## config.mk

```make
export PLATFORM = ihp-sg13g2
export DESIGN_NAME = stream_downsizer_sparse
export DESIGN_NICKNAME = d
export VERILOG_FILES = /design/src/rtl/stream_resize_pkg.sv /design/src/rtl/stream_lane_pick.sv /design/src/rtl/stream_downsizer_sparse.sv
export SDC_FILE = /design/constraint.sdc
export NUM_CORES = 1
export LEC_CHECK = 0
export BUFFER_PORTS_ARGS = -buffer_cell sg13g2_buf_2
export CORE_MARGIN = 25
export CORE_UTILIZATION = 30
export DETAILED_ROUTE_END_ITERATION = 8
export GPL_ROUTABILITY_DRIVEN = 0
export HOLD_SLACK_MARGIN = 0.06
export PLACE_DENSITY = 0.57
export SLEW_MARGIN = 30
export SYNTH_ARGS = -nofsm -noshare
export SYNTH_HDL_FRONTEND = slang
export SYNTH_HIERARCHICAL = 1
export SYNTH_SLANG_ARGS = --single-unit
```

## constraint.sdc

```tcl
create_clock -name clk -period 8.3 [get_ports clk]
set_clock_uncertainty 0.15 [all_clocks]
set_input_delay 0.83 -clock clk [delete_from_list [all_inputs] [get_ports clk]]
set_output_delay 0.83 -clock clk [all_outputs]
set_load 0.1 [all_outputs]
```

## src/rtl/stream_resize_pkg.sv

```systemverilog
// Shared helpers for the stream width converters.
// Mask helpers take a fixed-width mask so they are usable from any
// lane count up to LANE_MASK_MAX; callers zero-extend their mask.
package stream_resize_pkg;

   localparam int LANE_MASK_MAX = 64;

   typedef logic [LANE_MASK_MAX-1:0] lane_mask_t;

   // True when at most one bit of the mask is set (zero counts as true).
   function automatic logic onehot_or_zero(input lane_mask_t mask);
      return (mask & (mask - lane_mask_t'(1))) == '0;
   endfunction

   // True when exactly one bit is set, without a popcount.
   function automatic logic single_bit(input lane_mask_t mask);
      return (mask != '0) && onehot_or_zero(mask);
   endfunction

endpackage

```

## src/rtl/stream_lane_pick.sv

```systemverilog
// Combinational lane priority encoder: picks the next pending lane of a
// mask and produces the one-hot mask that retires it.
// STREAM_RESIZE_MSB_FIRST_EN: pick the highest set lane instead of the lowest.
// With an all-zero mask, sel is 0 and clr is all-zero.
module stream_lane_pick #(
   parameter int N     = 4,
   parameter int SEL_W = (N > 1) ? $clog2(N) : 1
) (
   input  logic [N-1:0]     mask,
   output logic [SEL_W-1:0] sel,
   output logic [N-1:0]     clr
);

   // Priority scan; the last match in loop order wins.
   always_comb begin
      sel = '0;
`ifdef STREAM_RESIZE_MSB_FIRST_EN
      for (int i = 0; i < N; i++)
         if (mask[i]) sel = SEL_W'(i);
`else
      for (int i = N - 1; i >= 0; i--)
         if (mask[i]) sel = SEL_W'(i);
`endif
   end

   // Masking with the input keeps clr zero when nothing is pending.
   assign clr = mask & (N'(1) << sel);

endmodule

```

## src/rtl/stream_downsizer_sparse.sv

```systemverilog
// Wide-to-narrow stream converter with per-lane keep. Each accepted beat
// is held and its kept lanes are emitted one per output beat; holes in
// the keep mask are skipped. A beat with keep==0 and last set cannot be
// delivered and is reported on err_null_last.
// STREAM_RESIZE_MSB_FIRST_EN: emit lanes from the highest index downward.
module stream_downsizer_sparse
   import stream_resize_pkg::*;
#(
   parameter int T_DATA_WIDTH = 32,
   parameter int T_DATA_RATIO = 4
) (
   input  logic                    clk,
   input  logic                    rst,
   input  logic [T_DATA_WIDTH-1:0] s_data [T_DATA_RATIO],
   input  logic [T_DATA_RATIO-1:0] s_keep,
   input  logic                    s_last,
   input  logic                    s_valid,
   output logic                    s_ready,
   output logic [T_DATA_WIDTH-1:0] m_data,
   output logic                    m_last,
   output logic                    m_valid,
   input  logic                    m_ready,
   output logic                    err_null_last
);

   localparam int SEL_W = (T_DATA_RATIO > 1) ? $clog2(T_DATA_RATIO) : 1;
   typedef logic [SEL_W-1:0] lane_idx_t;

   logic [T_DATA_WIDTH-1:0] data_q [T_DATA_RATIO];
   logic [T_DATA_RATIO-1:0] rem;
   logic                    last_q;

   lane_idx_t               sel;
   logic [T_DATA_RATIO-1:0] clr;
   logic                    rem_final;
   logic                    s_hs;
   logic                    m_hs;

   stream_lane_pick #(
      .N     (T_DATA_RATIO),
      .SEL_W (SEL_W)
   ) u_pick (
      .mask (rem),
      .sel  (sel),
      .clr  (clr)
   );

   // Exactly one lane left: this output beat retires the held beat.
   assign rem_final = single_bit(lane_mask_t'(rem));

   assign m_valid = (rem != '0);
   assign m_data  = data_q[sel];
   assign m_last  = last_q & rem_final;

   // Accept while empty, or while the final lane is leaving this cycle.
   assign s_ready = (rem == '0) | (m_ready & rem_final);

   assign s_hs = s_valid & s_ready;
   assign m_hs = m_valid & m_ready;

   // Holding register: load on input handshake (load beats the clear of
   // the final lane), otherwise retire the emitted lane.
   always_ff @(posedge clk or posedge rst) begin
      if (rst) begin
         rem    <= '0;
         last_q <= 1'b0;
         for (int i = 0; i < T_DATA_RATIO; i++) data_q[i] <= '0;
      end else if (s_hs) begin
         rem    <= s_keep;
         last_q <= s_last;
         for (int i = 0; i < T_DATA_RATIO; i++) data_q[i] <= s_data[i];
      end else if (m_hs) begin
         rem <= rem & ~clr;
      end
   end

   // One-cycle flag for a packet end carried on a beat with no lanes.
   always_ff @(posedge clk or posedge rst) begin
      if (rst) err_null_last <= 1'b0;
      else     err_null_last <= s_hs & (s_keep == '0) & s_last;
   end

endmodule

```

## ihp-sg13g2_excerpts/config.mk

```make
# Excerpt of ihp-sg13g2/config.mk
# The design's config.mk overrides what is set with ?=.
export DONT_USE_CELLS += \
sg13g2_lgcp_1 \
sg13g2_sighold \
sg13g2_slgcp_1 \
sg13g2_dfrbp_2
export MIN_ROUTING_LAYER    ?= Metal2
export MAX_ROUTING_LAYER    ?= Metal5
```

## ihp-sg13g2_excerpts/tech.lef

```lef
# Excerpt of ihp-sg13g2/lef/sg13g2_tech.lef
LAYER Metal2
  TYPE ROUTING ;
  DIRECTION VERTICAL ;
  PITCH 0.48 ;
  WIDTH 0.20 ;
END Metal2
LAYER Metal3
  TYPE ROUTING ;
  DIRECTION HORIZONTAL ;
  PITCH 0.42 ;
  WIDTH 0.20 ;
END Metal3
LAYER Metal4
  TYPE ROUTING ;
  DIRECTION VERTICAL ;
  PITCH 0.48 ;
  WIDTH 0.20 ;
END Metal4
LAYER Metal5
  TYPE ROUTING ;
  DIRECTION HORIZONTAL ;
  PITCH 0.42 ;
  WIDTH 0.20 ;
END Metal5
# Excerpt of ihp-sg13g2/lef/sg13g2_stdcell.lef
SITE CoreSite
  CLASS CORE ;
  SIZE 0.48 BY 3.78 ;
END CoreSite
```

## ihp-sg13g2_excerpts/setRC.tcl

```tcl
# Excerpt of ihp-sg13g2/setRC.tcl
# Resistance in kohm and capacitance in pF, per um of wire. Final timing uses extracted values instead.
set_layer_rc -layer Metal2 -resistance 2.53519E-03 -capacitance 1.69121E-04
set_layer_rc -layer Metal3 -resistance 1.54329E-03 -capacitance 1.82832E-04
set_layer_rc -layer Metal4 -resistance 6.31424E-04 -capacitance 1.66454E-04
set_layer_rc -layer Metal5 -resistance 6.84051E-04 -capacitance 8.57431E-05
set_wire_rc -signal -resistance 2.07259E-03 -capacitance 1.73072E-04
set_wire_rc -clock -resistance 2.48603E-03 -capacitance 1.44812E-04
```

## ihp-sg13g2_excerpts/cells.lib

```liberty
/* An excerpt, not the whole library; the values are those that the flow read. Cells: for some kinds
   of gate, the type with the most total area after synthesis (run 1). It also covers part of the
   worst setup path after layout (run 1). Delay tables are given for some arcs of that path. The
   other tables are samples, cut to their first index points. Other cells, attributes and tables are
   omitted. */
/* ihp-sg13g2/lib/sg13g2_stdcell_typ_1p20V_25C.lib */
library (sg13g2_stdcell_typ_1p20V_25C) {
  delay_model : table_lookup;
  capacitive_load_unit (1,pf);
  leakage_power_unit : "1pW";
  time_unit : "1ns";
  voltage_unit : "1V";
  nom_temperature : 25;
  nom_voltage : 1.2;
  operating_conditions (sg13g2_stdcell_typ_1p20V_25C) {
    process : 1;
    temperature : 25;
    voltage : 1.2;
  }
  power_lut_template (POWER_7x7ds1) {
    variable_1 : input_transition_time;
    variable_2 : total_output_net_capacitance;
  }
  lu_table_template (TIMING_DELAY_7x7ds1) {
    variable_1 : input_net_transition;
    variable_2 : total_output_net_capacitance;
  }
  power_lut_template (passive_POWER_7x1ds1) {
    variable_1 : input_transition_time;
  }
  cell (sg13g2_a221oi_1) {
    area : 14.5152;
    cell_leakage_power : 157.856;
    pin (Y) {
      direction : "output";
      function : "!((A1*A2)+(B1*B2)+C1)";
      max_capacitance : 0.3;
    }
    pin (A1) {
      direction : "input";
      capacitance : 0.00296655;
    }
    pin (A2) {
      direction : "input";
      capacitance : 0.00300247;
    }
    pin (B1) {
      direction : "input";
      capacitance : 0.00292453;
    }
    pin (B2) {
      direction : "input";
      capacitance : 0.00302059;
    }
    pin (C1) {
      direction : "input";
      capacitance : 0.0028559;
    }
  }
  cell (sg13g2_buf_1) {
    area : 7.2576;
    pin (X) {
      direction : "output";
      function : "A";
      max_capacitance : 0.3;
      timing () {
        related_pin : "A";
        timing_sense : positive_unate;
        timing_type : combinational;
        cell_rise (TIMING_DELAY_7x7ds1) {
          index_1 ("0.0186, 0.0966, 0.174, 0.3294, 0.6408, 1.263, 2.5074");
          index_2 ("0.001, 0.0234, 0.039, 0.0648, 0.108, 0.18, 0.3");
          values ( \
            "0.0497009, 0.115315, 0.158891, 0.230819, 0.350969, 0.551218, 0.884669", \
            "0.0829743, 0.149228, 0.192875, 0.26469, 0.385024, 0.585176, 0.91895", \
            "0.103788, 0.170779, 0.214343, 0.286279, 0.406452, 0.606907, 0.940268", \
            "0.132908, 0.202704, 0.246186, 0.317797, 0.437829, 0.63809, 0.971759", \
            "0.172056, 0.249008, 0.292117, 0.363637, 0.483223, 0.683356, 1.01661", \
            "0.224761, 0.315172, 0.358203, 0.429152, 0.5489, 0.747993, 1.08054", \
            "0.295565, 0.406667, 0.45348, 0.525325, 0.64542, 0.845755, 1.1786" \
          );
        }
      }
    }
    pin (A) {
      direction : "input";
      capacitance : 0.00226339;
    }
  }
  cell (sg13g2_buf_8) {
    area : 23.5872;
    cell_leakage_power : 692.69;
    pin (X) {
      direction : "output";
      function : "A";
      max_capacitance : 2.4;
    }
    pin (A) {
      direction : "input";
      capacitance : 0.00856578;
    }
  }
  cell (sg13g2_dfrbpq_1) {
    area : 48.9888;
    cell_leakage_power : 510.516;
    pin (Q) {
      direction : "output";
      function : "IQ";
      max_capacitance : 0.3;
    }
    pin (CLK) {
      direction : "input";
      capacitance : 0.00276968;
      internal_power () {
        rise_power (passive_POWER_7x1ds1) {
          index_1 ("0.0186, 0.0966");
          values ( \
            "0.0110468, 0.0106605" \
          );
        }
      }
    }
    pin (D) {
      direction : "input";
      capacitance : 0.00141962;
    }
    pin (RESET_B) {
      direction : "input";
      capacitance : 0.00508666;
    }
    ff (IQ,IQN) {
      clear : "RESET_B'";
      clocked_on : "CLK";
      next_state : "D";
    }
  }
  cell (sg13g2_mux2_1) {
    area : 18.144;
    cell_leakage_power : 246.339;
    pin (X) {
      direction : "output";
      function : "(!S*A0)+(S*A1)";
      max_capacitance : 0.3;
      internal_power () {
        related_pin : "S";
        rise_power (POWER_7x7ds1) {
          index_1 ("0.0186, 0.0966");
          index_2 ("0.001, 0.0234");
          values ( \
            "0.00907677, 0.00945737", \
            "0.00898543, 0.00934673" \
          );
        }
      }
    }
    pin (A0) {
      direction : "input";
      capacitance : 0.00278055;
    }
    pin (A1) {
      direction : "input";
      capacitance : 0.00288461;
    }
    pin (S) {
      direction : "input";
      capacitance : 0.00505031;
    }
  }
  cell (sg13g2_nand2_1) {
    area : 7.2576;
    cell_leakage_power : 81.2456;
    pin (Y) {
      direction : "output";
      function : "!(A*B)";
      max_capacitance : 0.3;
    }
    pin (A) {
      direction : "input";
      capacitance : 0.00288593;
    }
    pin (B) {
      direction : "input";
      capacitance : 0.00297812;
    }
  }
  cell (sg13g2_nor3_1) {
    area : 9.072;
    pin (Y) {
      direction : "output";
      function : "!(A+B+C)";
      max_capacitance : 0.3;
      timing () {
        related_pin : "C";
        timing_sense : negative_unate;
        timing_type : combinational;
        cell_rise (TIMING_DELAY_7x7ds1) {
          index_1 ("0.0186, 0.0966, 0.174, 0.3294, 0.6408, 1.263, 2.5074");
          index_2 ("0.001, 0.0234, 0.039, 0.0648, 0.108, 0.18, 0.3");
          values ( \
            "0.05497, 0.255903, 0.392517, 0.618077, 0.995398, 1.62475, 2.67217", \
            "0.079928, 0.28532, 0.42247, 0.648649, 1.02742, 1.6559, 2.70405", \
            "0.0963977, 0.315647, 0.452484, 0.678887, 1.0568, 1.68655, 2.73439", \
            "0.11943, 0.375461, 0.516709, 0.74326, 1.12112, 1.75048, 2.79877", \
            "0.152682, 0.473243, 0.633798, 0.873176, 1.25466, 1.88333, 2.93113", \
            "0.200094, 0.611651, 0.809913, 1.09075, 1.50509, 2.14683, 3.19143", \
            "0.268871, 0.802406, 1.05985, 1.41127, 1.91209, 2.6306, 3.7215" \
          );
        }
      }
    }
    pin (A) {
      direction : "input";
      capacitance : 0.00301098;
    }
    pin (B) {
      direction : "input";
      capacitance : 0.00302226;
    }
    pin (C) {
      direction : "input";
      capacitance : 0.00289876;
    }
  }
}
```

======== Use of the excerpt's cells after synthesis (run 1) ========
instances and area
  library cell                   number  total area (um^2)
  dfrbpq_1                       134     6564.5
  mux2_1                         129     2340.6
  buf_8                          11      259.5
  a221oi_1                       4       58.1
  nand2_1                        7       50.8
  buf_1                          5       36.3
  nor3_1                         3       27.2
  types not in the excerpt (23)  94      1995.8
  total                          387     11332.7

======== Slew, load and delay along the final worst setup path (run 1) ========
With extracted wires. A load is pins plus wire; the timer also models wire resistance, so a delay can differ from the table's value at that load.
start of the path
  path type ............................... flip-flop to output port
  launch clock arrival .................... 0.3604 ns
arc by arc
  library cell  pins    transitions  wire delay to the input (ns)  input transition (ns)  fanout  output load (pF)  cell delay (ns)
  dfrbpq_1      CLK->Q  rise->rise   0.0000                        0.0246                 6       0.0316            0.2470
  nor2_1        A->Y    rise->fall   0.0001                        0.1334                 1       0.0042            0.0702
  nor3_1        C->Y    fall->rise   0.0000                        0.0445                 7       0.0706            0.6770
  buf_1         A->X    rise->rise   0.0003                        0.8884                 8       0.0997            0.4843
  buf_1         A->X    rise->rise   0.0037                        0.4094                 8       0.1058            0.4418
  mux4_1        S0->X   rise->fall   0.0023                        0.4326                 1       0.0061            0.3335
  buf_2         A->X    fall->fall   0.0001                        0.0547                 1       0.1066            0.2054
end of the path
  data arrival time ....................... 2.8283 ns
  required time ........................... 7.3200 ns
  slack ................................... 4.4917 ns

==> results of run 1 <==
## worst max-delay path, delay by kind of cell (launching register included)
family	cells	cell delay, ns
flip-flops	1	0.25
buffers and inverters	3	1.13
AND/OR/NAND/NOR	2	0.75
multiplexers	1	0.33
## flip-flops by register name, indices dropped and copies added, names as in the netlist
signal	cells
data_q	128
rem	4
err_null_last	1
last_q	1
## layout by cell type, fill, tap and decap left out, drive strengths merged
cell    netlist  final
xor2          1      1
nand2         7      7
mux2        129    129
mux4         32     32
o21ai         4      4
or2           1      1
and4          3      3
dfrbpq      134    134
or4           3      3
a21oi         6      6
a221oi        4      4
and2          3      3
nor3          4      4
nand2b        6      6
a21o          3      3
nor2b         5      5
buf          29    276
inv           5     11
nor4          2      2
and3          1      1
nor2          5      5
## layer usage
metal	global-route usage [%]	share of wire (%)	vias to the layer above
Metal1	-	-	2099
Metal2	12.2	48	1902
Metal3	10.1	51	15
Metal4	0	0.37	0
Metal5	0	0	-
## worst min path at each step
stage                          start         end  slack (ns)  cells after the start
after detailed placement  data_q[33]  data_q[33]        0.16                      1
after CTS                 data_q[32]  data_q[32]        0.17                      1
after floorplan               last_q      last_q        0.15                      1
after global routing      data_q[51]  data_q[51]        0.18                      1
after global placement        last_q      last_q        0.16                      1
final                      data_q[7]   data_q[7]        0.16                      1
## layout make-up
cell class	count	share of cell area [%]
Clock buffer	49	10.5
Clock inverter	6	0.229
Inverter	5	0.191
Multi-Input combinational cell	219	29.3
Sequential cell	134	46.0
Timing Repair Buffer	227	13.7
## cell families after synthesis
logic type	after synthesis	share of synthesized area, %
AO/OA/AOI/OAI	17	1.75
XOR/XNOR	1	0.128
buffers and inverters	34	5.14
flip-flops	134	57.9
multiplexers	161	31.4
AND/OR/NAND/NOR	40	3.65
## per-stage QoR
stage | utilization, % | hold slack, ns | area, um^2 | worst slack [ns]
2_1_floorplan | - | 0.148 | 11300 | 4.82
3_3_place_gp | 34.1 | 0.158 | 12700 | 4.81
3_5_place_dp | 34.1 | 0.159 | 12700 | 4.74
4_1_cts | 38.2 | 0.167 | 14300 | 4.34
5_1_grt | 38.2 | 0.176 | 14300 | 4.23
6_report | 38.2 | 0.164 | 14300 | 4.49
==> run_results.csv, run 1 <==
group,metric,value,unit
outcome,status,"complete, but fails checks",
outcome,violations,"fanout limit",
setup_path,cp-end-kind,"output port",
setup_path,cp_common_cell,"buf_1",
clock_network,cts_hold_buf,0,
clock_network,htree_levels,5,
sta,slew_violations,0,
clock_network,cts_root_buf,"buf_8",
sta,fmax,0.263,GHz
setup_path,cp-endpoint,"m_data[14]",
clock_network,cts_setup_buffers,0,
floorplanning,rows,51,
final_layout,drive_gt1_share,35.6,%
setup_path,crit_path_cell_trace,"nor2_1 > nor3_1 > buf_1 > buf_1 > mux4_1 > buf_2",
final_layout,layout.cells.non_filler,640,
sta,worst_pin_slew,0.888,ns
clock_network,cts_tree,"done",
synthesis,yosys_most_used_dff,"dfrbpq_1",
synthesis,yosysUniqueCellTypes,30,
placed_design,hpwl,19600,um
drt,dr.first_iter.drc_count,138,
floorplanning,start_util,30.3,%
floorplanning,ios,173,
grt,grt_pass1_wl,36400,um
drt,first_pass_iters,4,
grt,grt_max_degree,17,
grt,grt.overflow.total,0,
synthesis,synth_most_common_cell,"dfrbpq_1",
final_layout,n_fill_cell,2249,
synthesis,netlist_instances,387,
sta,relSlewSlack,64.6,%
final_layout,seqCellArea,6560,um^2
setup_path,r2r_cells,9,
setup_path,r2r_start,"rem[0]",
clock_network,numClockSinks,134,
sta,drv_fanout,1,
setup_path,slowest_delay,0.68,ns
sta,fin_crit_sh,45.9,%
synthesis,yosysWarnings,4,
grt,first_global_vias,4787,
floorplanning,tap_cells,0,
synthesis,yosysTopAreaCellShare,57.9,%
setup_path,cp_max_fo,8,
drt,wl_metal3,12800,um
synthesis,yosysTopAreaCell,"dfrbpq_1",
drt,wl_per_cell,38.7,um
floorplanning,die_x,244,um
clock_network,clockBufferDepth,3,
grt,track_usage,5.52,%
synthesis,syn-cell-area,11300,um^2
drt,viasPerCell,6.28,
run,maxCapViolCount,0,
clock_network,clk_latency,0.36,ns
drt,antenna_left,0,
setup_path,crit_slowest_cell,"nor3_1",
final_layout,antenna_cells,0,
floorplanning,coreArea,37400,um^2
setup_path,required,7.32,ns
setup_path,crit_type,"flop to output port",
synthesis,synth_seq_cells,134,
setup_path,startpoint,"rem[3]",
floorplanning,die_y,244,um
placed_design,post-place-cells,585,
synthesis,syn_avg_cell_area,29.3,um^2
sta,hold_violations,0,
final_layout,area_growth,26.0,%
synthesis,synthTopCellsByArea,"dfrbpq_1 (58%), mux2_1 (21%), mux4_1 (11%)",
setup_path,critPathLaunchType,"flop",
drt,vias,4016,
sta,tns,0,ns
clock_network,ctsResizeCount,0,
synthesis,yosys-top-cells-count,"dfrbpq_1 (134), mux2_1 (129), mux4_1 (32)",
setup_path,r2r-end,"data_q[40]",
clock_network,cts_inserted_buffers,49,
sta,rsz0062_at_grt,"false",
setup_path,r2r_slack,5.85,ns
synthesis,ys_seq_area_share,57.9,%
setup_path,critPathArrivalTime,2.83,ns
synthesis,synthesis.nets,524,
drt,metal4_wirelength,91,um
sta,finalSetupViolations,0,
final_layout,final_nets,773,
drt,metal2Wirelength,12000,um
drt,drt-total-wl,24800,um
drt,drcViolationCount,0,
floorplanning,dieArea,59700,um^2
placed_design,port_buffers,172,
worst_hold_path,hp-class,"flop to flop",
clock_network,cts.reportedPaths.clkPinSlew,0.02,ns
final_layout,multi_input_area,4190,um^2
grt,antenna_found_initial,0,
sta,min_period,3.81,ns
Power of run 1 is not shown: default switching activity piles up to over one toggle a cycle in this logic, so the estimate is an artifact.
==> inputs of run 2 (changes only) <==
--- a/config.mk
+++ b/config.mk
@@ -11,7 +11,7 @@
 export DETAILED_ROUTE_END_ITERATION = 8
 export GPL_ROUTABILITY_DRIVEN = 0
 export HOLD_SLACK_MARGIN = 0.06
-export PLACE_DENSITY = 0.57
+export PLACE_DENSITY = 0.59
 export SLEW_MARGIN = 30
 export SYNTH_ARGS = -nofsm -noshare
 export SYNTH_HDL_FRONTEND = slang
==> constraint.sdc (replaced) <==
create_clock -name clk -period 3.5 [get_ports clk]
set_clock_uncertainty 0.15 [all_clocks]
set_input_delay 0.35 -clock clk [delete_from_list [all_inputs] [get_ports clk]]
set_output_delay 0.35 -clock clk [all_outputs]
set_load 0.1 [all_outputs]
==> run 2 against run 1 <==
  * The flow still finishes with violations (fanout limit)
  * Via count is 14% higher
  * Cell count rose by 22%
  * Critical path depth rose by 1
  * Sequential share of layout area is 6.2 points lower
  * Utilization increased by 5.9 points
  * Sequential cell count did not move
  * Non-clock buffer count grew 138
  * Design area is 15% higher
  * Largest cell class unchanged
==> run_results.csv, run 2 (synthesis gave the netlist of run 1 again) <==
group,metric,value,unit
floorplanning,ios,173,
drt,drcViolationCount,0,
placed_design,port_buffers,172,
clock_network,cts_setup_buffers,0,
clock_network,clk_latency,0.38,ns
final_layout,regMostFlops,"data_q",
final_layout,drive_gt1_share,29.7,%
clock_network,numClockSinks,134,
sta,drv_fanout,1,
placed_design,hpwl,20000,um
clock_network,cts_tree,"done",
setup_path,critPathArrivalTime,2.15,ns
setup_path,crit_buf_inv,4,
drt,viasPerCell,5.86,
setup_path,crit_slowest_cell,"buf_1",
floorplanning,die_x,244,um
setup_path,slowest_delay,0.35,ns
setup_path,cp_top_family,"buffers and inverters",
setup_path,crit_type,"flop to output port",
final_layout,area_growth,45.4,%
sta,finalSetupViolations,0,
setup_path,cp_common_cell,"buf_1",
sta,min_period,2.65,ns
grt,grt.overflow.total,0,
sta,relSlewSlack,77.9,%
sta,fmax,0.378,GHz
sta,tns,0,ns
sta,hold_violations,0,
drt,first_pass_iters,4,
setup_path,cp_max_fo,8,
floorplanning,start_util,30.3,%
drt,vias,4559,
clock_network,ctsResizeCount,0,
clock_network,cts_inserted_buffers,49,
final_layout,final_common_cell,"buf_2",
sta,rsz0062_at_grt,"false",
run,maxCapViolCount,0,
setup_path,r2r_slack,1.25,ns
sta,worst_pin_slew,0.554,ns
floorplanning,rows,51,
floorplanning,dieArea,59700,um^2
drt,wl_per_cell,35.2,um
grt,grt_pass1_wl,40600,um
sta,whs,0.146,ns
setup_path,required,3.00,ns
drt,drt-total-wl,27400,um
clock_network,clockBufferDepth,3,
setup_path,cp-end-kind,"output port",
outcome,status,"complete, but fails checks",
drt,dr.first_iter.drc_count,171,
floorplanning,coreArea,37400,um^2
final_layout,final_nets,911,
outcome,violations,"fanout limit",
clock_network,htree_levels,5,
floorplanning,die_y,244,um
final_layout,reg_top3,"data_q: 128 flops, rem: 4 flops",
grt,first_global_vias,5308,
clock_network,cts_root_buf,"buf_8",
setup_path,crit_path_cell_trace,"buf_1 > nand2b_2 > a21oi_2 > buf_1 > buf_1 > mux4_1 > buf_2",
clock_network,cts.reportedPaths.clkPinSlew,0.02,ns
floorplanning,tap_cells,0,
final_layout,mostFrequentLayoutCells,"buf_2 (175), dfrbpq_1 (134), dlygate4sd3_1 (132)",
worst_hold_path,hp-class,"input port to flop",
grt,grt_max_degree,17,
drt,antenna_left,0,
setup_path,critPathLaunchType,"flop",
sta,slew_violations,0,
grt,antenna_found_initial,0,
final_layout,largest_register_ffs,128,
final_layout,antenna_cells,0,
sta,fin_crit_sh,75.7,%
grt,track_usage,6.09,%
run 2: area by class of cell:
type | count | area (um^2)
flip-flops and latches | 134 | 6560
inverters | 5 | 27.2
fillers | 2103 | 20900
clock inverters | 6 | 32.7
repair buffers | 365 | 4160
clock buffers | 49 | 1500
multi-input cells | 219 | 4190
run 2: timing repair:
item                                   in CTS  in global routing
endpoints found under the hold margin     131                  3
setup endpoints to repair                   0                  0
hold buffers                              130                  2
run 2: worst paths after layout:
path                            start            end  cells after the start
max                            rem[2]     m_data[11]                      7
min                         s_keep[1]         rem[1]                      4
max reg2reg                    rem[0]  err_null_last                      8
min reg2reg                data_q[79]     data_q[79]                      1
max in group asynchronous         rst     data_q[62]                      6
min in group asynchronous         rst     data_q[43]                      3
run 2: metal layers:
metal   track usage (%)  vias up  routed length (um)  share of wire [%]
Metal1                -     2365                   -                  -
Metal2             14.4     2172               14500                 53
Metal3             10.3       22               12700                 46
Metal4           0.0808        0                 174               0.64
Metal5                0        -                   0                  0
run 2: stage by stage:
step                worst slack, ns  util (%)  std cells  instance area [um^2]
global placement               1.28      34.2        591                 12800
finish                        0.852      44.1        778                 16500
detailed placement             1.21      34.2        591                 12800
CTS                           0.800      44.0        776                 16400
floorplan                     0.503         -        387                 11300
global route                  0.546      44.1        778                 16500
run 2: tightest hold or removal path, stage by stage:
cell     delay, ns
buf_2         0.07
nand2_1       0.05
a21oi_1       0.07
or4_1         0.08
Power of run 2 is left out for the same reason.
